[config.mk]
export PLATFORM = asap7
export DESIGN_NAME = uart_tx_cfg
export DESIGN_NICKNAME = d
export VERILOG_FILES = /design/src/rtl/uart_tx_cfg.sv
export SDC_FILE = /design/constraint.sdc
export NUM_CORES = 1
export LEC_CHECK = 0
export BUFFER_PORTS_ARGS = -buffer_cell BUFx3_ASAP7_75t_R
export CAP_MARGIN = 10
export CORE_ASPECT_RATIO = 1.25
export CORE_UTILIZATION = 50
export CORNER = TC
export CTS_CLUSTER_DIAMETER = 30
export CTS_CLUSTER_SIZE = 28
export DETAILED_ROUTE_END_ITERATION = 6
export GPL_TIMING_DRIVEN = 1
export PLACE_DENSITY_LB_ADDON = 0.2
export SLEW_MARGIN = 20
export SYNTH_ARGS = -nofsm -noshare
export SYNTH_HDL_FRONTEND = slang
export SYNTH_SLANG_ARGS = --single-unit
[constraint.sdc]
# times in ps, capacitances in fF
create_clock -name clk -period 220 [get_ports clk]
set_input_delay 55 -clock clk [delete_from_list [all_inputs] [get_ports clk]]
set_output_delay 55 -clock clk [all_outputs]
set_load 2 [all_outputs]
[src/rtl/uart_tx_cfg.sv]
// UART transmitter with one-word holding register and configurable frame format.
// Define UART_TX_PARITY_EN to add the PARITY state and honour parity_mode.
module uart_tx_cfg #(
    parameter int DATA_BITS = 8,
    parameter int STOP_BITS = 1
) (
    input  logic                 clk,
    input  logic                 rst,
    input  logic                 baud_tick,
    input  logic                 in_valid,
    output logic                 in_ready,
    input  logic [DATA_BITS-1:0] in_data,
    input  logic [1:0]           parity_mode,
    output logic                 tx_serial,
    output logic                 tx_busy,
    output logic                 tx_done
);

`ifdef UART_TX_PARITY_EN
    typedef enum logic [2:0] {IDLE, START, DATA, PARITY, STOP} state_t;
`else
    typedef enum logic [2:0] {IDLE, START, DATA, STOP} state_t;
`endif

    localparam logic [3:0] LAST_BIT  = 4'(DATA_BITS - 1);
    localparam logic       LAST_STOP = 1'(STOP_BITS - 1);

    state_t               state, state_n;
    logic [DATA_BITS-1:0] hold_data;
    logic                 hold_full;
    logic [DATA_BITS-1:0] shreg, shreg_n;
    logic [3:0]           cnt, cnt_n;
    logic                 scnt, scnt_n;
    logic                 tx_n, done_n, load;

`ifdef UART_TX_PARITY_EN
    logic [1:0] hold_mode;
    logic       par_on, par_bit;
`else
    logic       unused_mode;
    assign unused_mode = ^parity_mode;
`endif

    assign in_ready = !hold_full;
    assign tx_busy  = (state != IDLE);

    always_ff @(posedge clk) begin
        if (rst) begin
            hold_full <= 1'b0;
            hold_data <= '0;
        end else if (load) begin
            hold_full <= 1'b0;
        end else if (in_valid && in_ready) begin
            hold_full <= 1'b1;
            hold_data <= in_data;
        end
    end

`ifdef UART_TX_PARITY_EN
    // Parity settings travel with the word, not with the live port.
    always_ff @(posedge clk) begin
        if (rst) begin
            hold_mode <= 2'b00;
            par_on    <= 1'b0;
            par_bit   <= 1'b0;
        end else begin
            if (in_valid && in_ready)
                hold_mode <= parity_mode;
            if (load) begin
                par_on  <= (hold_mode == 2'b01) || (hold_mode == 2'b10);
                par_bit <= (hold_mode == 2'b01) ? ~^hold_data : ^hold_data;
            end
        end
    end
`endif

    always_ff @(posedge clk) begin
        if (rst) begin
            state     <= IDLE;
            shreg     <= '0;
            cnt       <= '0;
            scnt      <= 1'b0;
            tx_serial <= 1'b1;
            tx_done   <= 1'b0;
        end else begin
            state     <= state_n;
            shreg     <= shreg_n;
            cnt       <= cnt_n;
            scnt      <= scnt_n;
            tx_serial <= tx_n;
            tx_done   <= done_n;
        end
    end

    always_comb begin
        state_n = state;
        shreg_n = shreg;
        cnt_n   = cnt;
        scnt_n  = scnt;
        tx_n    = tx_serial;
        done_n  = 1'b0;
        load    = 1'b0;
        if (baud_tick) begin
            unique case (state)
                IDLE: begin
                    if (hold_full)
                        load = 1'b1;
                end
                START: begin
                    tx_n    = shreg[0];
                    shreg_n = shreg >> 1;
                    cnt_n   = '0;
                    state_n = DATA;
                end
                DATA: begin
                    if (cnt == LAST_BIT) begin
                        tx_n    = 1'b1;
                        scnt_n  = 1'b0;
                        state_n = STOP;
`ifdef UART_TX_PARITY_EN
                        if (par_on) begin
                            tx_n    = par_bit;
                            state_n = PARITY;
                        end
`endif
                    end else begin
                        tx_n    = shreg[0];
                        shreg_n = shreg >> 1;
                        cnt_n   = cnt + 4'd1;
                    end
                end
`ifdef UART_TX_PARITY_EN
                PARITY: begin
                    tx_n    = 1'b1;
                    scnt_n  = 1'b0;
                    state_n = STOP;
                end
`endif
                STOP: begin
                    if (scnt == LAST_STOP) begin
                        done_n = 1'b1;
                        if (hold_full) begin
                            load = 1'b1;
                        end else begin
                            tx_n    = 1'b1;
                            state_n = IDLE;
                        end
                    end else begin
                        scnt_n = scnt + 1'b1;
                    end
                end
                default: state_n = IDLE;
            endcase
        end
        // A load always starts the start bit, from IDLE or straight out of STOP.
        if (load) begin
            shreg_n = hold_data;
            tx_n    = 1'b0;
            cnt_n   = '0;
            scnt_n  = 1'b0;
            state_n = START;
        end
    end

endmodule

==> metrics, run 1 <==
register area 7.29 sq um; setup ws final -6.80 ps; Starting Density 53.0%; H-Tree Depth 1; detailed-router iteration count before antenna repair 2; routability cong. 0.485; CTS clk-pin slew, worst paths 42 ps; Max FO, Critical Path 3; total congestion overflow 0; Max transition margin 85.3%; Cells after Synth 138; setup violators final 2; area of the multi-input gates 10.0 sq um; die area 65.6 sq um; most used cell, CP BUFx3; DR vias 1409; Max stage delay cell, worst path DFFHQNx1; Worst Setup Path Type reg -> out; post-synth cell types 25; skew final 5.47 ps; number of global-route vias before repair 1305; Min-Delay Path Class in -> reg; Seq/Total Area, Yosys 39.3%; FMAX 4410 MHz; Peak supply drop 0.00536 V; synthesized area 18.5 sq um; most common cell after layout, fill and taps aside BUFx3; Final Util 67.1%; filler cell count 197; IO Count 18; pwr dens 11800 nW/um^2; ANT nets after route 0; RSZ-0062 raised after global routing yes; status finished, violations left; Via density 6.32; M3 WL 170 um; failing checks negative setup slack; Leak 0.0232 uW; Synth Flop Type DFFHQNx1; Hold WS 19.9 ps; WP data required 165 ps; # Max-Cap Violations 0; placed wire-length estimate 246 um; type of origin of the critical path flop; Die W 7.45 um; core region area 35.0 sq um; clk buf depth 2; final net count 190; M2 Routed Length 130 um; Overall Global Routing Usage 6.17%; Setup crit end kind output pin; FFs w/ async S/R, synth 0%; number of buffers created by CTS 3; Root Driver BUFx2; # clock sinks 25; Max stage delay on crit path 61 ps; final hold violation count 0; area grow syn2layout 26.8%; largest net degree at the start of global routing 17; CTS tree done; Final period util 103%; max-slew violations 0; first-pass GRT wire length 544 um; Synth Warn # 1; WL/cell 1.48 um; row cnt 24; total power 277 uW; register bit total from synthesis 25; Inserted Diodes 0; Final min period 227 ps; syn_nets 152; Worst Max-Slew Pin Slew 46.9 ps; share of layout cells above drive strength 1 46.9%; synthesized area per cell 0.134 sq um; Total Routed Length 329 um; Die Height 8.81 um; commonest cells after routing, fill and taps aside BUFx3 (39), DFFHQNx1 (25), OA211x2 (13); critical path data arrival time 172 ps; PortBufs 15; Clk Latency, worst-skew pair 51 ps; Iteration-0 DRC Markers 24; Detail Route M4 WL 20 um; DR DRC count 0; CP Cell Sequence BUFx3, NAND2x2, BUFx3
sequential cells by signal, indices dropped and copies added (netlist names):
register	flops
cnt	4
state	2
hold_full	1
tx_serial	1
shreg	8
tx_done	1
hold_data	8
routing by layer:
metal  vias up  GRT usage (%)  share of wire (%)
M7           -              0                  0
M6           0              0                  0
M5           0           2.03                2.4
M4          12           1.36                6.1
M3          76           13.0                 52
M2         752           13.4                 40
M1         569              -                  -
cells in the mapped netlist (2+ instances only):
| cell | instances | area share [%] |
|---|---|---|
| OA21x2 | 3 | 1.7 |
| AO221x1 | 8 | 6.3 |
| AND3x1 | 9 | 4.2 |
| OR2x2 | 10 | 4.7 |
| OR3x1 | 4 | 1.9 |
| OAI21x1 | 11 | 6.9 |
| NAND2x1 | 11 | 5.2 |
| AND2x2 | 3 | 1.4 |
| NAND3x1 | 2 | 1.7 |
| OA211x2 | 13 | 8.2 |
| BUFx2 | 7 | 2.8 |
| BUFx6f | 2 | 1.6 |
| INVx1 | 11 | 2.6 |
| AO21x1 | 8 | 3.8 |
| DFFHQNx1 | 25 | 39 |
| NOR2x1 | 2 | 0.94 |
per-stage QoR:
step	setup slack, ps	std cells	TNS [ps]	instance area (sq um)
after floorplan	-16.1	138	-26.2	18.5
after global placement	-5.79	210	-34.0	22.1
after detailed placement	-8.30	210	-49.0	22.1
after CTS	-9.74	218	-50.4	23.0
after global routing	-11.5	223	-26.1	23.5
final	-6.80	223	-7.48	23.5
cell families (layout without fill, tap and decap cells):
group	after synthesis	after routing	share of synthesized area, %
AO/OA/AOI/OAI	47	47	30.1
XOR/XNOR	1	1	0.944
buffers and inverters	20	57	6.92
flip-flops	25	25	39.3
AND/OR/NAND/NOR	45	45	22.7
worst max-delay path, delay by kind of cell (launching register included):
| kind | cells | cell delay (ps) |
|---|---|---|
| flip-flops | 1 | 61 |
| buffers and inverters | 2 | 46 |
| AND/OR/NAND/NOR | 1 | 14 |
where the power goes:
group	switching, uW	internal [uW]	total, uW
logic	27.6	28.9	56.5
registers	3.89	142	146
clock network	41.4	33.2	74.6
total	72.9	204	277
area by class of cell:
class | count | share of cell area (%)
clock buffer | 4 | 1.80
timing repair buffer | 42 | 16.4
tap | 48 | 5.96
sequential | 25 | 31.0
inverter | 11 | 2.17
multi-input combinational | 93 | 42.6
final timing paths:
check                  from  depth (start not counted)  slack [ps]         to
setup / recovery   state[0]                          3          -7    tx_busy
hold / removal     in_valid                          2          20  hold_full
setup reg to reg     cnt[2]                          5        -0.7   shreg[2]
hold reg to reg   tx_serial                          2          69  tx_serial
repair_timing:
item,CTS,global route
gates resized for setup,2,1
setup endpoints to repair,8,10
setup buffers,4,5
hold buffers,0,0
pin swaps,3,3
No activity file was read; power rests on OpenSTA's default activity.
==> inputs of run 2 (changes only) <==
--- a/config.mk
+++ b/config.mk
@@ -15,6 +15,7 @@
 export DETAILED_ROUTE_END_ITERATION = 6
 export GPL_TIMING_DRIVEN = 1
 export PLACE_DENSITY_LB_ADDON = 0.2
+export SKIP_CTS_REPAIR_TIMING = 1
 export SLEW_MARGIN = 20
 export SYNTH_ARGS = -nofsm -noshare
 export SYNTH_HDL_FRONTEND = slang
==> metrics, run 2 (synthesis results as in run 1) <==
skew final 5.66 ps (+0.183 ps); final net count 188 (-1.1%); Die W 7.45 um (unchanged); area post-placement 22.1 sq um (unchanged); Iteration-0 DRC Markers 31 (+29%); core region area 35.0 sq um (unchanged); Max transition margin 85.1% (-0.27 points); status finished, violations left; detailed-router iteration count before antenna repair 4 (+2); Final min period 227 ps (-0.00483 ps); share of layout cells above drive strength 1 46.2% (-0.61 points); ANT nets after route 0 (unchanged); final hold violation count 0 (unchanged); Max stage delay cell, worst path DFFHQNx1; IO Count 18 (unchanged); commonest cells after routing, fill and taps aside BUFx3 (38), DFFHQNx1 (25), OA211x2 (13); total power 276 uW (-0.41%); Starting Density 53.0% (unchanged); total congestion overflow 0 (unchanged); most used cell, CP BUFx3; DR vias 1346 (-4.5%); Total Routed Length 324 um (-1.5%); Max stage delay on crit path 60 ps (about the same); Root Driver BUFx2; DR DRC count 0 (unchanged); largest net degree at the start of global routing 17 (unchanged); CTS tree done; Worst Max-Slew Pin Slew 47.8 ps (+0.858 ps); Inserted Diodes 0 (unchanged); pwr dens 11900 nW/um^2 (+0.59%); number of buffers created by CTS 3 (unchanged); FMAX 4410 MHz (about the same); RSZ-0062 raised after global routing yes; Max FO, Critical Path 3 (unchanged); setup violators final 7 (+5); type of origin of the critical path flop; max-slew violations 0 (unchanged); H-Tree Depth 1 (unchanged); hold_sp in_valid; number of global-route vias before repair 1283 (-1.7%); Setup crit end kind output pin; Via density 6.09 (-3.6%); pre-CTS WS -8.30 ps (unchanged); design area 23.3 sq um (-0.99%); # clock sinks 25 (unchanged); first-pass GRT wire length 538 um (-1.1%); die area 65.6 sq um (unchanged); area grow syn2layout 25.5%; Final period util 103% (about the same); row cnt 24 (unchanged); placed wire-length estimate 246 um (unchanged); Top Registers hold_data: 8 flops, shreg: 8 flops, cnt: 4 flops; setup ws final -6.79 ps (+0.00483 ps); WL/cell 1.47 um (-0.63%); Leak 0.0226 uW (-2.5%); PortBufs 15 (unchanged); WP data required 165 ps (about the same); routability cong. 0.485 (unchanged); critical path data arrival time 172 ps (about the same); Worst path top cell family by delay flip-flops; Min-Delay Path Class in -> reg; Peak supply drop 0.00532 V (-0.80%); CTS clk-pin slew, worst paths 41 ps (about the same); Die Height 8.81 um (unchanged); filler cell count 195 (-1.0%); most common cell after layout, fill and taps aside BUFx3; Clk Latency, worst-skew pair 51 ps (about the same); failing checks negative setup slack; clk buf depth 2 (unchanged); RR Startpoint cnt[0]; WP buf/inv 2 (unchanged); CP Cell Sequence BUFx3, NAND2x2, BUFx3; # Max-Cap Violations 0 (unchanged); Worst Setup Path Type reg -> out; Overall Global Routing Usage 6.10% (-0.065 points); crit path from state[0]
## run 2: cell types whose count changed in the layout (fill, tap and decap cells not counted), sizes merged
cell  change
BUF       -2
## run 2: final timing paths
check | end | slack, ps | cells after the start
hold / removal | hold_full | 21 | 2
setup reg to reg | shreg[2] | -6 | 5
hold reg to reg | tx_serial | 69 | 2
setup / recovery | tx_busy | -7 | 3
## run 2: per-layer routing
layer	up-vias	GRT usage, %	wire [um]
M1	564	-	-
M7	-	0	0
M6	0	0	0
M4	10	1.36	17
M5	0	2.03	9
M2	725	13.3	129
M3	47	12.7	168
## run 2: where the power goes
group | total (uW) | switching, uW | internal, uW
clock | 74.2 | 41.0 | 33.2
sequential | 146 | 3.92 | 142
combinational | 55.8 | 27.3 | 28.4
## run 2: area by class of cell
type                            instances  area (sq um)  share of cell area, %
Timing Repair Buffer                   40          3.62                   15.5
Sequential cell                        25          7.29                   31.3
Inverter                               11         0.510                   2.19
Multi-Input combinational cell         93          10.0                   43.1
Tap cell                               48          1.40                   6.02
Clock buffer                            4         0.423                   1.82
## run 2: per-stage QoR
stage,std cells,TNS (ps),utilization (%),hold slack [ps]
2_1_floorplan,138,-26.2,-,65.7
3_3_place_gp,210,-34.0,63.1,71.0
3_5_place_dp,210,-49.0,63.1,71.8
4_1_cts,214,-118,64.3,20.0
5_1_grt,221,-63.7,66.5,17.7
6_report,221,-38.0,66.5,20.6
==> inputs of run 3 (changes only) <==
--- a/config.mk
+++ b/config.mk
@@ -10,11 +10,13 @@
 export CORE_ASPECT_RATIO = 1.25
 export CORE_UTILIZATION = 50
 export CORNER = TC
+export CTS_BUF_LIST = BUFx4_ASAP7_75t_R
 export CTS_CLUSTER_DIAMETER = 30
 export CTS_CLUSTER_SIZE = 28
 export DETAILED_ROUTE_END_ITERATION = 6
 export GPL_TIMING_DRIVEN = 1
 export PLACE_DENSITY_LB_ADDON = 0.2
+export SETUP_SLACK_MARGIN = 30.0
 export SKIP_CTS_REPAIR_TIMING = 1
 export SLEW_MARGIN = 20
 export SYNTH_ARGS = -nofsm -noshare
==> metrics, run 3 (synthesis results as in run 1) <==
Setup crit end kind output pin; Starting Density 53.0% (unchanged); Root Driver BUFx4; final hold violation count 0 (unchanged); placed wire-length estimate 246 um (-0.24%); first-pass GRT wire length 521 um (-3.2%); Top Registers hold_data: 8 flops, shreg: 8 flops, cnt: 4 flops; CTS clk-pin slew, worst paths 25 ps (-16 ps); status finished, violations left; Leak 0.0228 uW (+1.1%); Clk Latency, worst-skew pair 53 ps (+2 ps); Via density 6.14 (+0.83%); most used cell, CP BUFx3; Iteration-0 DRC Markers 35 (+13%); WL/cell 1.45 um (-1.4%); Worst Setup Path Type reg -> out; Final period util 111% (+7.8 points); critical path data arrival time 189 ps (+17 ps); area grow syn2layout 26.7%; total congestion overflow 0 (unchanged); share of layout cells above drive strength 1 47.7% (+1.4 points); Placed Cells 208 (-0.95%); CP Cell Sequence BUFx3, NAND2x2, BUFx3; Cell Count, Final, Fillers Out 220 (-0.45%); number of global-route vias before repair 1264 (-1.5%); Worst Max-Slew Pin Slew 67.7 ps (+20.0 ps); DR vias 1351 (+0.37%); clk buf depth 2 (unchanged); largest net degree at the start of global routing 17 (unchanged); Inserted Diodes 0 (unchanged); DR DRC count 0 (unchanged); Worst path top cell family by delay flip-flops; most common cell after layout, fill and taps aside BUFx3; pwr dens 11800 nW/um^2 (-0.26%); Final min period 244 ps (+17.2 ps); design area 23.5 sq um (+0.94%); Max stage delay on crit path 66 ps (+6 ps); WP buf/inv 2 (unchanged); skew final 2.29 ps (-3.37 ps); CTS tree done; Final Util 67.1% (+0.62 points); detailed-router iteration count before antenna repair 2 (-2); total power 278 uW (+0.68%); pre-CTS WS 2.24 ps (+10.5 ps); Min-Delay Path Class in -> reg; number of buffers created by CTS 3 (unchanged); FMAX 4100 MHz (-7.0%); area post-placement 22.1 sq um (unchanged); type of origin of the critical path flop; # Max-Cap Violations 0 (unchanged); WP data required 165 ps (about the same); Die W 7.45 um (unchanged); Overall Global Routing Usage 5.82% (-0.28 points); row cnt 24 (unchanged); setup ws final -24.0 ps (-17.2 ps); routability cong. 0.498 (+2.6%); core region area 35.0 sq um (unchanged); Peak supply drop 0.00528 V (-0.67%); PortBufs 15 (unchanged); max-slew violations 0 (unchanged); Max stage delay cell, worst path DFFHQNx1; commonest cells after routing, fill and taps aside BUFx3 (33), DFFHQNx1 (23), OA211x2 (13); RSZ-0062 raised after global routing yes; # clock sinks 25 (unchanged); Total Routed Length 318 um (-1.9%); Max FO, Critical Path 5 (+2); Die Height 8.81 um (unchanged); final net count 187 (-0.53%); IO Count 18 (unchanged); die area 65.6 sq um (unchanged); ANT nets after route 0 (unchanged); setup violators final 9 (+2); Max transition margin 78.8% (-6.2 points); H-Tree Depth 1 (unchanged); failing checks negative setup slack
run 3: cell count changes in the layout (fill, tap and decap cells not counted), sizes merged:
cell  delta
BUF      -1
run 3: layout make-up:
type | count | area, sq um
tap | 48 | 1.40
multi-input combinational | 93 | 10.1
timing repair buffer | 39 | 3.73
fill | 186 | 11.5
clock buffer | 4 | 0.408
inverter | 11 | 0.539
sequential | 25 | 7.32
run 3: stage by stage:
| stage | TNS [ps] | hold slack (ps) |
|---|---|---|
| after floorplan | -25.9 | 62.9 |
| after global placement | 0 | 71.3 |
| after detailed placement | 0 | 72.4 |
| after CTS | -57.4 | 21.5 |
| after global routing | -94.7 | 19.8 |
| final | -56.6 | 20.8 |
run 3: per-layer routing:
metal  vias to the layer above  track usage (%)  wire [um]
M4                           7             2.10         20
M5                           0             1.40          8
M7                           -                0          0
M1                         562                -          -
M2                         739             12.8        125
M6                           0                0          0
M3                          43             11.8        162
run 3: path summary, 6_finish.rpt:
check                              start         to  slack (ps)  depth (start not counted)
worst max-delay path            state[1]    tx_busy         -24                          3
worst min register to register  shreg[7]   shreg[7]          76                          2
worst min-delay path            in_valid  hold_full          21                          2
worst max register to register  state[0]   shreg[5]          -7                          6
run 3: worst register-to-register path, stage delays in order (launching register included):
cell and delay (ps):
DFFHQNx2 69, BUFx3 28, INVx4 9, OR4x2 60
NAND2x2 24, BUFx3 25, OAI21x1 10
run 3: power by group:
group	switching, uW	leakage, uW	internal (uW)	total [uW]
clock	38.2	0.000477	32.9	71.1
sequential	4.50	0.00566	142	147
combinational	27.9	0.0167	31.5	59.4
